[config.mk]
export PLATFORM = asap7
export DESIGN_NAME = pipeline_hazard_ctrl
export DESIGN_NICKNAME = d
export VERILOG_FILES = /design/src/rtl/pipe_ctrl_pkg.sv /design/src/rtl/pipeline_hazard_ctrl_load_use.sv /design/src/rtl/pipeline_hazard_ctrl.sv
export SDC_FILE = /design/constraint.sdc
export NUM_CORES = 1
export LEC_CHECK = 0
export ABC_AREA = 1
export BUFFER_PORTS_ARGS = -buffer_cell BUFx2_ASAP7_75t_R
export CORE_ASPECT_RATIO = 2
export CORE_MARGIN = 1
export CORE_UTILIZATION = 45
export CORNER = BC
export CTS_BUF_LIST = BUFx4_ASAP7_75t_R BUFx8_ASAP7_75t_R
export DETAILED_ROUTE_END_ITERATION = 8
export PLACE_DENSITY = 0.69
export SLEW_MARGIN = 25
export SYNTH_ARGS = -nofsm -noshare
export SYNTH_HDL_FRONTEND = slang
export SYNTH_SLANG_ARGS = --single-unit
export TNS_END_PERCENT = 30
[constraint.sdc]
# times in ps, capacitances in fF
create_clock -name clk_i -period 430 [get_ports clk_i]
set_clock_uncertainty 10 [all_clocks]
set_input_delay 21.5 -clock clk_i [delete_from_list [all_inputs] [get_ports clk_i]]
set_output_delay 21.5 -clock clk_i [all_outputs]
set_load 3 [all_outputs]
[src/rtl/pipe_ctrl_pkg.sv]
// ============================================================================
// pipe_ctrl_pkg : shared types and constants for the pipeline hazard control
// Rev 1.0
// ============================================================================
`default_nettype none

package pipe_ctrl_pkg;

   typedef enum logic [1:0] {
      ST_IDLE     = 2'd0,
      ST_RUN      = 2'd1,
      ST_MEM_WAIT = 2'd2,
      ST_HALT     = 2'd3
   } state_e;

   typedef struct packed {
      logic pc_write;
      logic ifid_write;
      logic ifid_flush;
      logic idex_write;
      logic idex_bubble;
      logic exmem_write;
      logic memwb_bubble;
   } stage_ctrl_t;

   localparam stage_ctrl_t C_CTRL_IDLE     = 7'b000_0000;
   localparam stage_ctrl_t C_CTRL_RUN      = 7'b110_1010;
   localparam stage_ctrl_t C_CTRL_MEM      = 7'b000_0001;
   localparam stage_ctrl_t C_CTRL_BRANCH   = 7'b111_1110;
   localparam stage_ctrl_t C_CTRL_JUMP     = 7'b111_1010;
   localparam stage_ctrl_t C_CTRL_LOAD_USE = 7'b000_1110;

   localparam logic [5:0] C_OP_RTYPE = 6'h00;
   localparam logic [5:0] C_OP_J     = 6'h02;
   localparam logic [5:0] C_OP_BEQ   = 6'h04;
   localparam logic [5:0] C_OP_LW    = 6'h23;
   localparam logic [5:0] C_OP_SW    = 6'h2b;

   // Decoder helper that produces ifid_uses_rt_i from the ID opcode.
   function automatic logic uses_rt(input logic [5:0] op);
      return (op == C_OP_RTYPE) || (op == C_OP_BEQ) || (op == C_OP_SW);
   endfunction

endpackage

`default_nettype wire

[src/rtl/pipeline_hazard_ctrl_load_use.sv]
// ============================================================================
// load_use_detect : flags an ID instruction that reads the register a load in EX writes
// Rev 1.0
// ============================================================================
`default_nettype none

module load_use_detect
   import pipe_ctrl_pkg::*;
#(
   parameter int REG_ADDR_W = 5
) (
   input  logic                  idex_memread_i,
   input  logic [REG_ADDR_W-1:0] idex_rt_i,
   input  logic [REG_ADDR_W-1:0] ifid_rs_i,
   input  logic [REG_ADDR_W-1:0] ifid_rt_i,
   input  logic                  ifid_uses_rt_i,
   output logic                  hazard_o
);

   logic rs_hit_w;
   logic rt_hit_w;

   assign rs_hit_w = (idex_rt_i == ifid_rs_i);
   assign rt_hit_w = ifid_uses_rt_i && (idex_rt_i == ifid_rt_i);

   // $zero is never a real dependency.
   assign hazard_o = idex_memread_i && (idex_rt_i != '0) && (rs_hit_w || rt_hit_w);

endmodule

`default_nettype wire

[src/rtl/pipeline_hazard_ctrl.sv]
// ============================================================================
// pipeline_hazard_ctrl : stall/flush sequencer for the 5-stage MIPS pipeline
// Rev 1.0
// ============================================================================
`default_nettype none

module pipeline_hazard_ctrl
   import pipe_ctrl_pkg::*;
#(
   parameter int REG_ADDR_W  = 5,
   parameter int MEM_TIMEOUT = 64,
   parameter int CNT_W       = 32
) (
   input  logic                  clk_i,
   input  logic                  rst_i,
   input  logic                  start_i,
   input  logic                  idex_memread_i,
   input  logic [REG_ADDR_W-1:0] idex_rt_i,
   input  logic [REG_ADDR_W-1:0] ifid_rs_i,
   input  logic [REG_ADDR_W-1:0] ifid_rt_i,
   input  logic                  ifid_uses_rt_i,
   input  logic                  id_jump_i,
   input  logic                  ex_branch_taken_i,
   input  logic                  exmem_memacc_i,
   input  logic                  dmem_ack_i,
   output logic                  dmem_req_o,
   output logic                  pc_write_o,
   output logic                  ifid_write_o,
   output logic                  ifid_flush_o,
   output logic                  idex_write_o,
   output logic                  idex_bubble_o,
   output logic                  exmem_write_o,
   output logic                  memwb_bubble_o,
   output logic                  running_o,
   output logic                  err_o,
   output logic [CNT_W-1:0]      stall_cnt_o
);

   localparam int              TO_W      = $clog2(MEM_TIMEOUT);
   localparam logic [TO_W-1:0] C_TO_LAST = TO_W'(MEM_TIMEOUT - 1);

   state_e            state_q, state_d;
   logic [TO_W-1:0]   to_q, to_d;
   logic              err_q, err_d;
   logic [CNT_W-1:0]  cnt_q, cnt_d;
   stage_ctrl_t       run_ctrl_w;
   stage_ctrl_t       ctrl_w;
   logic              lu_w;
   logic              active_w;

   load_use_detect #(
      .REG_ADDR_W (REG_ADDR_W)
   ) u_load_use (
      .idex_memread_i (idex_memread_i),
      .idex_rt_i      (idex_rt_i),
      .ifid_rs_i      (ifid_rs_i),
      .ifid_rt_i      (ifid_rt_i),
      .ifid_uses_rt_i (ifid_uses_rt_i),
      .hazard_o       (lu_w)
   );

   // Priority: memory stall, branch, load-use, jump (a stalled jump re-presents).
   always_comb begin
      run_ctrl_w = C_CTRL_RUN;
      if (exmem_memacc_i && !dmem_ack_i) begin
         run_ctrl_w = C_CTRL_MEM;
      end else if (ex_branch_taken_i) begin
         run_ctrl_w = C_CTRL_BRANCH;
      end else if (lu_w) begin
         run_ctrl_w = C_CTRL_LOAD_USE;
      end else if (id_jump_i) begin
         run_ctrl_w = C_CTRL_JUMP;
      end
   end

   always_comb begin
      state_d = state_q;
      to_d    = to_q;
      err_d   = err_q;
      ctrl_w  = C_CTRL_IDLE;
      case (state_q)
         ST_IDLE: begin
            if (start_i) state_d = ST_RUN;
         end
         ST_RUN: begin
            ctrl_w = run_ctrl_w;
            to_d   = '0;
            if (exmem_memacc_i && !dmem_ack_i) state_d = ST_MEM_WAIT;
         end
         ST_MEM_WAIT: begin
            if (dmem_ack_i) begin
               ctrl_w  = run_ctrl_w;
               to_d    = '0;
               state_d = ST_RUN;
            end else begin
               ctrl_w = C_CTRL_MEM;
               if (to_q == C_TO_LAST) begin
                  state_d = ST_HALT;
                  err_d   = 1'b1;
               end else begin
                  to_d = to_q + TO_W'(1);
               end
            end
         end
         ST_HALT: begin
            ctrl_w = C_CTRL_IDLE;
         end
         default: begin
            state_d = ST_IDLE;
         end
      endcase
   end

   assign active_w = (state_q == ST_RUN) || (state_q == ST_MEM_WAIT);

   always_comb begin
      cnt_d = cnt_q;
      if (active_w && !ctrl_w.pc_write && (cnt_q != '1)) cnt_d = cnt_q + CNT_W'(1);
   end

   always_ff @(posedge clk_i or negedge rst_i) begin
      if (!rst_i) begin
         state_q <= ST_IDLE;
         to_q    <= '0;
         err_q   <= 1'b0;
         cnt_q   <= '0;
      end else begin
         state_q <= state_d;
         to_q    <= to_d;
         err_q   <= err_d;
         cnt_q   <= cnt_d;
      end
   end

   assign dmem_req_o     = active_w && exmem_memacc_i;
   assign pc_write_o     = ctrl_w.pc_write;
   assign ifid_write_o   = ctrl_w.ifid_write;
   assign ifid_flush_o   = ctrl_w.ifid_flush;
   assign idex_write_o   = ctrl_w.idex_write;
   assign idex_bubble_o  = ctrl_w.idex_bubble;
   assign exmem_write_o  = ctrl_w.exmem_write;
   assign memwb_bubble_o = ctrl_w.memwb_bubble;
   assign running_o      = active_w;
   assign err_o          = err_q;
   assign stall_cnt_o    = cnt_q;

endmodule

`default_nettype wire

---- Word-level counts from Yosys, hierarchy flattened ----
Index checks and enable logic that the tools add are counted.
Widths: inputs -> output; s select.
storage, ports and cells
  register bits after elaboration ......... 41
  output and inout bits ................... 42
  memories kept ........................... 0
  word-level logic and storage cells ...... 49
  memory bits (read-only) ................. 0
  bits of input ports ..................... 24
  latch bits .............................. 0
  memory bits (writable) .................. 0
cells by class
  divide/modulo/power cells ............... 0
  magnitude comparators ................... 0
  shifts and indexed selects .............. 0
  bitwise logic cells ..................... 1
  equality and inequality tests ........... 10
  reduce and logical (&&, ||, !) cells .... 18
  multiplexer cells ....................... 14
  multiply operators ...................... 0
  add/sub/neg operators ................... 2
operators with widths
  cell                   count
  $add 32x1->32 const B  1
  $ne 32x32->1 const B   1
  $mux 7                 4
  $pmux 7 s2             1
  $mux 6                 2
  $pmux 6 s2             1
  $eq 5x5->1             2
  $mux 2                 4
  $logic_and 1x1->1      7
  $add 6x1->6 const B    1
  $eq 6x6->1 const B     1
  $ne 3x3->1 const B     2
  $pmux 2 s3             1
  $mux 5                 1
  $reduce_bool 5->1      1
  $ne 2x2->1 const B     2
  $reduce_and 4->1       1
  $reduce_and 3->1       1
  $reduce_bool 3->1      1
  $eq 2x1->1 const B     1
  $eq 2x2->1 const B     1
  $logic_not 1->1        2
  $logic_not 2->1        1
  $logic_or 1x1->1       2
  3 further kinds        3

---- Logic depth before layout (Yosys ltp) ----
Gate-level depths: netlist (run 1).
  depth after elaboration ................. 12
  mapped depth ............................ 11

---- Modules after synthesis ----
From an unflattened synthesis (run 1), not the netlist that was laid out.
unflattened totals
  cells, all modules ...................... 401
  area total of the unflattened synthesis .. 50.243 um^2
modules (own cells, without submodules)
  module                instances  seq. area each (um^2)  cells an instance  area each (um^2)
  pipeline_hazard_ctrl  1          15.542                 380                47.400
  load_use_detect       1          0.000                  21                 2.843

---- Worst setup path after synthesis (run 1) ----
OpenSTA, ideal clock, no wires.
  path kind ............................... register to register
  start ................................... register state_q[1]
  end ..................................... register cnt_q[23] (netlist: stall_cnt_o[23])
  library setup time ...................... 15.1 ps
  path buffers ............................ 1
  arrival time ............................ 224.7 ps
  clock period less this slack ............ 249.8 ps
  stages on the path, launching flop included .. 11
  setup slack ............................. 180.2 ps
  cell sequence ........................... DFFASRHQNx1 INVx3 NOR2x2 NOR2x2 INVx3 AND2x4 INVx3 AOI21x1 NOR3x2 BUFx6f AOI21x1
on the way
  elaborated cells on any way between the ends .. 7
  classes of those cells .................. eq/ne: 2; mux: 1; reduce/logical: 4
RTL lines
  item                                      line                         text
  from (decl)                               pipeline_hazard_ctrl.sv:42   state_e state_q, state_d;
  from (signal assigned)                    pipeline_hazard_ctrl.sv:128  state_q <= state_d;
  $eq 2x1->1 or $eq 2x2->1 (tied branches)  pipeline_hazard_ctrl.sv:114  assign active_w = (state_q == ST_RUN) || (state_q == ST_MEM_WAIT);
  $logic_or 1x1->1 *                        pipeline_hazard_ctrl.sv:114
  named net running_o                       pipeline_hazard_ctrl.sv:34   output logic running_o,
  $logic_and 1x1->1 * (2 in a row)          pipeline_hazard_ctrl.sv:118  if (active_w && !ctrl_w.pc_write && (cnt_q != '1)) cnt_d = cnt_q + CNT_W'(1);
  to (signal assigned)                      pipeline_hazard_ctrl.sv:131  cnt_q <= cnt_d;
  to (decl)                                 pipeline_hazard_ctrl.sv:45   logic [CNT_W-1:0] cnt_q, cnt_d;
The timed path passes the listed nets; every way through them passes the cells marked *.
A chain may end at the register's enable or synchronous reset.

---- Worst setup path in the final report (run 1) ----
  start ................................... register state_q[1]
  end ..................................... register cnt_q[0] (netlist: stall_cnt_o[0])
on the way
  longest elaborated chain between the ends .. 5
  elaborated cells on any way between the ends .. 7
  classes of those cells .................. eq/ne: 2; mux: 1; reduce/logical: 4
ends and longest elaborated chain
  item                                      line                                                     text
  $eq 2x2->1 or $eq 2x1->1 (tied branches)  pipeline_hazard_ctrl.sv:81, pipeline_hazard_ctrl.sv:114
  $pmux 7 s2                                pipeline_hazard_ctrl.sv:81                               case (state_q)
  $logic_not 1->1                           pipeline_hazard_ctrl.sv:118
  $logic_and 1x1->1 * (2 in a row)          pipeline_hazard_ctrl.sv:118
Every way passes the cells marked *; elsewhere a longest branch is shown, timed or not.

==> results of run 1 <==
## layout make-up
type	instances	area (sq um)	share of cell area, %
inverters	56	2.58	4.52
flip-flops and latches	41	15.5	27.2
clock buffers	7	0.787	1.38
well taps	106	3.09	5.41
multi-input cells	255	28.3	49.6
tie cells	41	1.79	3.14
repair buffers	67	4.90	8.58
clock inverters	1	0.0729	0.128
## through the flow
step | cells | hold slack [ps] | power (mW)
final | 574 | 0.974 | 0.567
after global routing | 574 | 0.212 | 0.587
after CTS | 574 | 0.278 | 0.571
after detailed placement | 565 | 30.9 | 0.476
after global placement | 565 | 30.5 | 0.473
after floorplan | 403 | -5.40 | 0.444
## worst max-delay path, stage by stage (launching register included)
cell and delay, ps:
DFFASRHQNx1 59, INVx3 14, NOR2x2 13, NOR2x2 24, INVx3 13, AND2x4 20
INVx3 6, AOI21x1 17, NOR3x2 67, XOR2x2 44
## how the worst max path moves through the flow
stage,slack (ps),endpoint,depth (start not counted)
2_1_floorplan,180,stall_cnt_o[23]$_DFFE_PN0P_,10
3_3_place_gp,131,stall_cnt_o[0]$_DFFE_PN0P_,9
3_5_place_dp,125,stall_cnt_o[0]$_DFFE_PN0P_,9
4_1_cts,121,stall_cnt_o[0]$_DFFE_PN0P_,9
5_1_grt,109,stall_cnt_o[0]$_DFFE_PN0P_,9
6_report,120,stall_cnt_o[0]$_DFFE_PN0P_,9
## flip-flops by register name, indices dropped and copies added (netlist names)
name,cells
err_o,1
state_q,2
stall_cnt_o,32
to_q,6
## placed cells by master, fill, tap and decap left out, drive strengths merged
| master | Yosys | routed |
|---|---|---|
| AOI22 | 1 | 1 |
| NAND2 | 75 | 75 |
| AO21 | 11 | 11 |
| OAI21 | 33 | 33 |
| NOR2 | 42 | 42 |
| INV | 56 | 57 |
| OA21 | 9 | 9 |
| AND3 | 13 | 13 |
| XOR2 | 34 | 34 |
| AND2 | 9 | 9 |
| OR2 | 1 | 1 |
| OR4 | 1 | 1 |
| AND4 | 3 | 3 |
| DFFASRHQN | 41 | 41 |
| BUF | 10 | 74 |
| OAI22 | 2 | 2 |
| NOR3 | 8 | 8 |
| AOI21 | 8 | 8 |
| XNOR2 | 1 | 1 |
| TIEHI | 1 | 41 |
| NAND3 | 4 | 4 |
## report_power, final
| part | switching (mW) | leakage, nW | internal [mW] | total [mW] |
|---|---|---|---|---|
| Clock | 0.0503 | 0.658 | 0.0451 | 0.0954 |
| Sequential | 0.0206 | 4.28 | 0.118 | 0.139 |
| Combinational | 0.227 | 25.0 | 0.106 | 0.333 |
## cell families (layout without fill, tap and decap cells)
family                 Yosys count  count (layout)  share of synthesized area (%)
flip-flops                      41              41                           32.7
XOR/XNOR                        35              35                           11.8
AO/OA/AOI/OAI                   64              64                           15.0
buffers and inverters           66             131                           7.43
AND/OR/NAND/NOR                156             156                           32.9
other                            1              41                         0.0922
## per-layer routing
layer	vias to the layer above	part of all wire, %	global-route usage, %
M7	-	0	0
M1	1284	-	-
M2	1756	31	13.6
M5	0	3.0	2.34
M4	25	7.9	2.65
M6	0	0	0
M3	161	58	18.9
==> results by group, run 1 <==
Timing
  – Max-slew headroom: 50.1%
  – Max Freq: 3220 MHz
  – Fin. max-slew vios: 0
  – Hold Vio Cnt, Final: 0
  – Period utilization: 72.1%
  – RSZ-0062 raised after global routing: false
  – Fin worst setup slack: 120 ps
  – Final setup viols: 0
  – Worst-margin pin slew: 160 ps
  – Final min period: 310 ps
  – Final TNS setup: 0 ps

Routing
  – Routed wl M4: 73 um
  – M2 wire length: 288 um
  – DRC viols: 0
  – Post-route ant nets: 0
  – Iter 0 DRT Violations: 34
  – Drt pass-1 iters: 3
  – Drt via density: 5.62
  – M3 Wirelength: 538 um
  – Final wirelength: 928 um
  – Vias after detailed routing: 3,226
  – Routed len/inst: 1.62 um

Yosys
  – Post-synth cell types: 29
  – Sequential area share after synthesis: 32.7%
  – Post-synth top area cell: DFFASRHQNx1
  – Count leader, synth: NAND2x1
  – Asr flop ratio synth: 100%
  – Largest cells by area after synthesis: DFFASRHQNx1 33%, NAND2x1 13%, XOR2x2 11%
  – YS warnings: 1
  – Avg Inst Size Synth: 0.131 sq um
  – Synth top area share: 32.7%
  – Post-synth top cells: 69 x NAND2x1, 50 x INVx1, 41 x DFFASRHQNx1
  – Synth Register Bits: 41
  – Post-Synthesis Cell Area: 47.5 sq um
  – Ys flop type: DFFASRHQNx1
  – Gate Count Post-Synth: 363

Global route
  – GR Util All Layers: 7.81%
  – Vias in the first global route: 3,324
  – Global-route wire length before repair: 1520 um
  – GR Overflow Total: 0
  – Largest net degree at the start of global routing: 42

Die
  – Die Height: 16.5 um
  – Row Count: 53
  – Initial Utilization: 46.2%
  – Core ar.: 103 sq um
  – Top-level I/O count: 66
  – Die span in x: 9.26 um
  – Die area: 153 sq um

Cells and area
  – Number of diodes: 0
  – Post-route core utilization: 55.6%
  – Final #Nets: 491
  – Post-route cell area: 57.1 sq um
  – Share of post-route cells with drive strength above 1: 31.4%
  – Fillers: 568
  – Synth-to-Final Area Change: 20.3%

CTS
  – Num CTS Buffers: 5
  – TritonCTS clock tree: built
  – Clock Tree Root: BUFx4
  – CTS resizes: 0
  – Hold buffer count at CTS: 1
  – H-tree depth: 2
  – Worst-skew pair later-pin latency: 43 ps
  – Post-CTS setup buffers: 0
  – CTS clk-pin slew, worst paths: 18 ps
  – Total clock sinks: 41
  – CTS max path bufs: 2

Pwr
  – P per Cell Area: 9930 nW/um^2
  – P_leak: 30.0 nW
  – Worst VDD drop: 4220 uV

Worst setup path
  – Setup crit end kind: flop
  – Reg2reg end: stall_cnt_o[0]$_DFFE_PN0P_
  – Worst Setup Start Kind: flop
  – Critical Path Fanout Max: 31
  – Worst EP arrival: 331 ps
  – Worst r2r src: state_q[1]$_DFFE_PN0P_
  – Reg2Reg Depth: 9
  – Setup slack, reg-to-reg: 120 ps
  – Crit path from: state_q[1]$_DFFE_PN0P_
  – Critical setup path kind: flop to flop
  – Critical Path RT: 451 ps

Status
  – Outcome: finished clean

Place
  – Post-DP HPWL: 732 um
  – Port bufs: 65
  – Placer Congestion: 0.555
  – Pre-CTS WS: 125 ps
  – Area after DPL: 56.2 sq um

Worst hold path
  – Hold path start: exmem_memacc_i
  – Worst Hold Path EP: state_q[1]$_DFFE_PN0P_
  – Hold WC Path Type: input pin to flop
  – Hold Path Depth: 4

Job
  – Max_cap viols: 0
Power figures use the tool's default switching activity.
==> run 2: changes to the inputs <==
==> constraint.sdc (replaced) <==
# times in ps, capacitances in fF
create_clock -name clk_i -period 290 [get_ports clk_i]
set_clock_uncertainty 10 [all_clocks]
set_input_delay 14.5 -clock clk_i [delete_from_list [all_inputs] [get_ports clk_i]]
set_output_delay 14.5 -clock clk_i [all_outputs]
set_load 3 [all_outputs]
==> run 2 against run 1 <==
Sequential share of layout area is 0.50 points lower. Global-route usage increased by 0.28 points. Final cell count increased by 2.1%. Design area up 1.9%.
==> results by group, run 2 (synthesis gave the netlist of run 1 again) <==
Status
  – Outcome: finished clean

Place
  – Port bufs: 65 (unchanged)
  – Pre-CTS WS: 31.0 ps (-93.6 ps)
  – Post-DP HPWL: 753 um (+3.0%)
  – Placer Congestion: 0.548 (-1.4%)

Routing
  – M3 Wirelength: 560 um (+4.1%)
  – Routed wl M4: 63 um (-14%)
  – DRC viols: 0 (unchanged)
  – Final wirelength: 952 um (+2.6%)
  – Drt via density: 5.61 (-0.20%)
  – Drt pass-1 iters: 2 (-1)
  – Vias after detailed routing: 3,287 (+1.9%)
  – Routed len/inst: 1.62 um (+0.49%)
  – Iter 0 DRT Violations: 36 (+5.9%)
  – Top layer in use: M5
  – M2 wire length: 301 um (+4.5%)
  – Post-route ant nets: 0 (unchanged)

Timing
  – Max Freq: 3820 MHz (+18%)
  – Final min period: 262 ps (-48.4 ps)
  – Final TNS setup: 0 ps (unchanged)
  – Fin worst setup slack: 28.2 ps (-91.6 ps)
  – Period utilization: 90.3% (+18 points)
  – Hold WS: 4.30 ps (+3.32 ps)
  – Worst-margin pin slew: 135 ps (-24.7 ps)
  – Max-slew headroom: 57.9% (+7.7 points)
  – Final setup viols: 0 (unchanged)
  – Fin. max-slew vios: 0 (unchanged)
  – RSZ-0062 raised after global routing: false
  – Hold Vio Cnt, Final: 0 (unchanged)

Cells and area
  – Fillers: 572 (+0.70%)
  – Final #Nets: 503 (+2.4%)
  – Synth-to-Final Area Change: 22.6%
  – Number of diodes: 0 (unchanged)
  – Most frequent cells in the layout: 72 x BUFx2, 69 x NAND2x1, 50 x INVx1
  – Commonest non-fill, non-tap cell in the layout: BUFx2
  – Area taken by multi-input logic gates: 28.3 sq um (unchanged)
  – Share of post-route cells with drive strength above 1: 33.1% (+1.7 points)
  – Max reg flops: 32 (unchanged)
  – Register Area: 15.5 sq um (unchanged)

Global route
  – GR Util All Layers: 8.08% (+0.28 points)
  – Vias in the first global route: 3,341 (+0.51%)
  – GR Overflow Total: 0 (unchanged)
  – Global-route wire length before repair: 1580 um (+3.9%)
  – Largest net degree at the start of global routing: 41 (-2.4%)

CTS
  – Total clock sinks: 41 (unchanged)
  – Post-CTS setup buffers: 0 (unchanged)
  – CTS clk-pin slew, worst paths: 19 ps (about the same)
  – H-tree depth: 2 (unchanged)
  – TritonCTS clock tree: built
  – CTS max path bufs: 2 (unchanged)
  – CTS resizes: 0 (unchanged)
  – Hold buffer count at CTS: 7 (+6)
  – Clock Tree Root: BUFx4
  – Num CTS Buffers: 5 (unchanged)
  – Worst-skew pair later-pin latency: 45 ps (+2 ps)

Die
  – Die Height: 16.5 um (unchanged)
  – Initial Utilization: 46.2% (unchanged)
  – Die area: 153 sq um (unchanged)
  – Die span in x: 9.26 um (unchanged)
  – Top-level I/O count: 66 (unchanged)
  – Core ar.: 103 sq um (unchanged)
  – Row Count: 53 (unchanged)

Worst hold path
  – Hold Path Depth: 5 (+1)
  – Worst Hold Path EP: state_q[1]$_DFFE_PN0P_
  – Hold path start: start_i
  – Hold WC Path Type: input pin to flop

Pwr
  – Int Pwr: 0.442 mW (+64%)
  – Comb power frac: 61.1% (+2.4 points)
  – Net Sw Frac: 50.6% (-1.9 points)
  – P per Cell Area: 15,400 nW/um^2 (+55%)
  – Total power: 0.895 mW (+58%)
  – Worst VDD drop: 2930 uV (-31%)
  – Clock share of power: 15.9% (-0.9 points)
  – P_leak: 30.8 nW (+2.8%)
  – Sequential share of power: 23.0% (-1.5 points)
  – Psw: 0.453 mW (+52%)

Worst setup path
  – Critical setup path kind: flop to flop
  – Worst r2r src: stall_cnt_o[1]$_DFFE_PN0P_
  – Reg2Reg Depth: 9 (unchanged)
  – Setup crit end kind: flop
  – Reg2reg end: stall_cnt_o[5]$_DFFE_PN0P_
  – Setup slack, reg-to-reg: 28 ps (-92 ps)
  – Worst Setup Start Kind: flop
  – Critical Path Fanout Max: 12 (-61%)
  – Worst EP arrival: 281 ps (-49 ps)
  – Critical Path RT: 310 ps (-141 ps)

Job
  – Max_cap viols: 0 (unchanged)
[run 2: changes by cell type in the layout (fill, tap and decap cells not counted), sizes merged]
cell  previous run  this run
BUF             74        86
[run 2: how the worst max path moves through the flow]
| stage | endpoint | depth (start not counted) | from | slack, ps |
|---|---|---|---|---|
| 2_1_floorplan | stall_cnt_o[23]$_DFFE_PN0P_ | 10 | state_q[1]$_DFFE_PN0P_ | 40 |
| 3_3_place_gp | stall_cnt_o[11]$_DFFE_PN0P_ | 9 | stall_cnt_o[0]$_DFFE_PN0P_ | 36 |
| 3_5_place_dp | stall_cnt_o[12]$_DFFE_PN0P_ | 9 | stall_cnt_o[1]$_DFFE_PN0P_ | 31 |
| 4_1_cts | ifid_flush_o | 9 | state_q[1]$_DFFE_PN0P_ | 28 |
| 5_1_grt | stall_cnt_o[5]$_DFFE_PN0P_ | 9 | stall_cnt_o[1]$_DFFE_PN0P_ | 17 |
| 6_report | stall_cnt_o[5]$_DFFE_PN0P_ | 9 | stall_cnt_o[1]$_DFFE_PN0P_ | 28 |
[run 2: layer usage]
layer	track usage, %	vias to the layer above
M2	13.9	1812
M7	0	-
M4	2.55	25
M6	0	0
M3	19.9	142
M5	2.31	0
M1	-	1308
[run 2: power groups by stage]
| stage | logic [mW] | clock network (mW) | registers (mW) |
|---|---|---|---|
| floorplan | 0.451 | 0 | 0.207 |
| global placement | 0.541 | 0 | 0.210 |
| detailed placement | 0.544 | 0 | 0.210 |
| CTS | 0.551 | 0.145 | 0.206 |
| global route | 0.570 | 0.151 | 0.207 |
| finish | 0.547 | 0.143 | 0.206 |
[run 2: final cells by class]
cell class	count	area share, %
Tie cell	41	3.08
Multi-Input combinational cell	255	48.7
Tap cell	106	5.31
Sequential cell	41	26.7
Clock buffer	7	1.35
Clock inverter	1	0.125
Timing Repair Buffer	79	10.3
Inverter	56	4.43
[run 2: per-stage QoR]
stage               cells  cell area, sq um  utilization (%)
finish                586              58.2             56.6
CTS                   586              58.2             56.6
floorplan             403              49.2                -
global route          586              58.2             56.6
global placement      571              56.8             55.3
detailed placement    571              56.8             55.3
[run 2: critical path: stages, from the launching register on]
cell         delay [ps]
DFFASRHQNx1          51
NOR2x1               20
NAND2x1              25
NOR3x2               25
NAND3x2              22
NOR3x2               16
NOR3x2               28
BUFx3                28
NAND2x1               9
NAND2x1               9
==> run 3: changes to the inputs <==
==> constraint.sdc (replaced) <==
# times in ps, capacitances in fF
create_clock -name clk_i -period 290 [get_ports clk_i]
set_clock_uncertainty 10 [all_clocks]
set_input_delay 29 -clock clk_i [delete_from_list [all_inputs] [get_ports clk_i]]
set_output_delay 29 -clock clk_i [all_outputs]
set_load 3 [all_outputs]
==> run 3 against run 2 <==
Clock-buffer cell count unchanged. Largest power group unchanged. Clock power about the same. Final cell count fell by 1.2%. Critical path depth did not move. Highest routed layer unchanged. Non-clock buffer count down 7. First-iteration DRC count fell by 22%. Critical path type is now flop to primary output. The run now ends with hold timing unresolved. Global-route usage about the same. Wire length is 0.63% lower.
==> results by group, run 3 (synthesis gave the netlist of run 1 again) <==
Cells and area
  – Fillers: 575 (+0.52%)
  – Register Area: 15.5 sq um (unchanged)
  – Max reg flops: 32 (unchanged)
  – Area taken by multi-input logic gates: 28.3 sq um (unchanged)
  – Commonest non-fill, non-tap cell in the layout: NAND2x1
  – Final #Nets: 496 (-1.4%)
  – Most frequent cells in the layout: 69 x NAND2x1, 65 x BUFx2, 50 x INVx1
  – Number of diodes: 0 (unchanged)
  – Synth-to-Final Area Change: 21.5%
  – Share of post-route cells with drive strength above 1: 32.1% (-0.99 points)

Routing
  – Post-route ant nets: 0 (unchanged)
  – Iter 0 DRT Violations: 28 (-22%)
  – Vias after detailed routing: 3,245 (-1.3%)
  – Routed len/inst: 1.63 um (+0.57%)
  – DRC viols: 0 (unchanged)
  – M2 wire length: 295 um (-2.0%)
  – Final wirelength: 946 um (-0.63%)
  – Drt via density: 5.60 (about the same)
  – Drt pass-1 iters: 4 (+2)
  – Top layer in use: M5
  – Routed wl M4: 63 um (unchanged)
  – M3 Wirelength: 559 um (-0.18%)

Status
  – Failing checks: hold timing
  – Outcome: finished with violations

Global route
  – Global-route wire length before repair: 1570 um (-0.51%)
  – Vias in the first global route: 3,298 (-1.3%)
  – Largest net degree at the start of global routing: 42 (+2.4%)
  – GR Overflow Total: 0 (unchanged)
  – GR Util All Layers: 8.04% (-0.047 points)

Timing
  – Max Freq: 3620 MHz (-5.3%)
  – Fin. max-slew vios: 0 (unchanged)
  – Hold WS: -2.43 ps (-6.73 ps)
  – Fin worst setup slack: 13.5 ps (-14.7 ps)
  – RSZ-0062 raised after global routing: false
  – Period utilization: 95.3% (+5.1 points)
  – Final min period: 276 ps (+14.7 ps)
  – Worst-margin pin slew: 142 ps (+7.50 ps)
  – Hold Vio Cnt, Final: 4 (+4)
  – Max-slew headroom: 55.5% (-2.3 points)
  – Final TNS setup: 0 ps (unchanged)
  – Final setup viols: 0 (unchanged)

Worst setup path
  – Critical Path RT: 251 ps (-59 ps)
  – Worst r2r src: stall_cnt_o[1]$_DFFE_PN0P_
  – Reg2Reg Depth: 9 (unchanged)
  – Critical setup path kind: flop to primary output
  – Most frequent CP cell: INVx3
  – Worst EP arrival: 237 ps (-44 ps)
  – CP max stage delay: 58 ps (+7 ps)
  – Setup crit end kind: primary output
  – Worst path cell trace: INVx3 > NOR2x2 > NOR2x2 > INVx3 > AND2x4 > INVx3 > AOI21x1 > OA21x2 > BUFx2
  – Reg2reg end: stall_cnt_o[5]$_DFFE_PN0P_
  – Slowest-stage cell, CP: DFFASRHQNx1
  – Worst Setup Start Kind: flop
  – Setup slack, reg-to-reg: 28 ps (about the same)
  – Critical Path Fanout Max: 7 (-5)

CTS
  – Post-CTS setup buffers: 0 (unchanged)
  – Total clock sinks: 41 (unchanged)
  – Worst-skew pair later-pin latency: 45 ps (about the same)
  – CTS clk-pin slew, worst paths: 23 ps (+4 ps)
  – TritonCTS clock tree: built
  – CTS max path bufs: 2 (unchanged)
  – Hold buffer count at CTS: 0 (-7)
  – H-tree depth: 2 (unchanged)
  – CTS resizes: 0 (unchanged)
  – Clock Tree Root: BUFx4
  – Num CTS Buffers: 5 (unchanged)

Pwr
  – Total power: 0.889 mW (-0.67%)
  – Worst VDD drop: 2920 uV (-0.37%)
  – P per Cell Area: 15,400 nW/um^2 (+0.21%)
  – P_leak: 30.5 nW (-1.1%)

Job
  – Max_cap viols: 0 (unchanged)

Die
  – Initial Utilization: 46.2% (unchanged)
  – Die Height: 16.5 um (unchanged)
  – Die span in x: 9.26 um (unchanged)
  – Row Count: 53 (unchanged)
  – Die area: 153 sq um (unchanged)
  – Core ar.: 103 sq um (unchanged)
  – Top-level I/O count: 66 (unchanged)

Place
  – Pre-CTS WS: 31.0 ps (unchanged)
  – Placer Congestion: 0.548 (unchanged)
  – Port bufs: 65 (unchanged)
  – Post-DP HPWL: 753 um (unchanged)

Worst hold path
  – Hold WC Path Type: input pin to async pin
==> run 3: cell count changes in the layout (fill, tap and decap cells not counted) <==
cell and delta:
BUFx2 -7
==> run 3: worst max path at each step <==
stage                               startpoint                     endpoint  slack [ps]  cells past startpoint
floorplan               state_q[1]$_DFFE_PN0P_  stall_cnt_o[23]$_DFFE_PN0P_          40                     10
global placement    stall_cnt_o[0]$_DFFE_PN0P_  stall_cnt_o[11]$_DFFE_PN0P_          36                      9
detailed placement  stall_cnt_o[1]$_DFFE_PN0P_  stall_cnt_o[12]$_DFFE_PN0P_          31                      9
CTS                     state_q[1]$_DFFE_PN0P_                 ifid_flush_o          13                      9
global route            state_q[1]$_DFFE_PN0P_                 ifid_flush_o           4                      9
finish                  state_q[1]$_DFFE_PN0P_                 ifid_flush_o          14                      9
==> run 3: worst max-delay path: cells and delay by family (launching register included) <==
kind	cells	cell delay, ps
AO/OA/AOI/OAI	2	47
flip-flops	1	58
buffers and inverters	4	43
AND/OR/NAND/NOR	3	43
==> run 3: through the flow <==
step	cells	area, sq um	utilization [%]
2_1_floorplan	403	49.2	-
3_3_place_gp	571	56.8	55.3
3_5_place_dp	571	56.8	55.3
4_1_cts	579	57.7	56.1
5_1_grt	579	57.7	56.1
6_report	579	57.7	56.1
==> run 3: final cells by class <==
class,instances,share of cell area (%)
multi-input cells,255,49.1
flip-flops and latches,41,26.9
repair buffers,72,9.48
well taps,106,5.36
inverters,56,4.47
tie cells,41,3.11
clock buffers,7,1.37
clock inverters,1,0.126
==> run 3: routing by layer <==
| layer | vias to the layer above | GRT usage, % |
|---|---|---|
| M5 | 0 | 2.31 |
| M6 | 0 | 0 |
| M4 | 29 | 2.49 |
| M3 | 149 | 19.8 |
| M7 | - | 0 |
| M1 | 1294 | - |
| M2 | 1773 | 13.8 |
==> run 3: power breakdown <==
group / internal (mW) / leakage, nW / switching [mW]
sequential: 0.175 / 4.28 / 0.0305
combinational: 0.195 / 25.5 / 0.345
clock: 0.0668 / 0.658 / 0.0765
total: 0.438 / 30.5 / 0.452
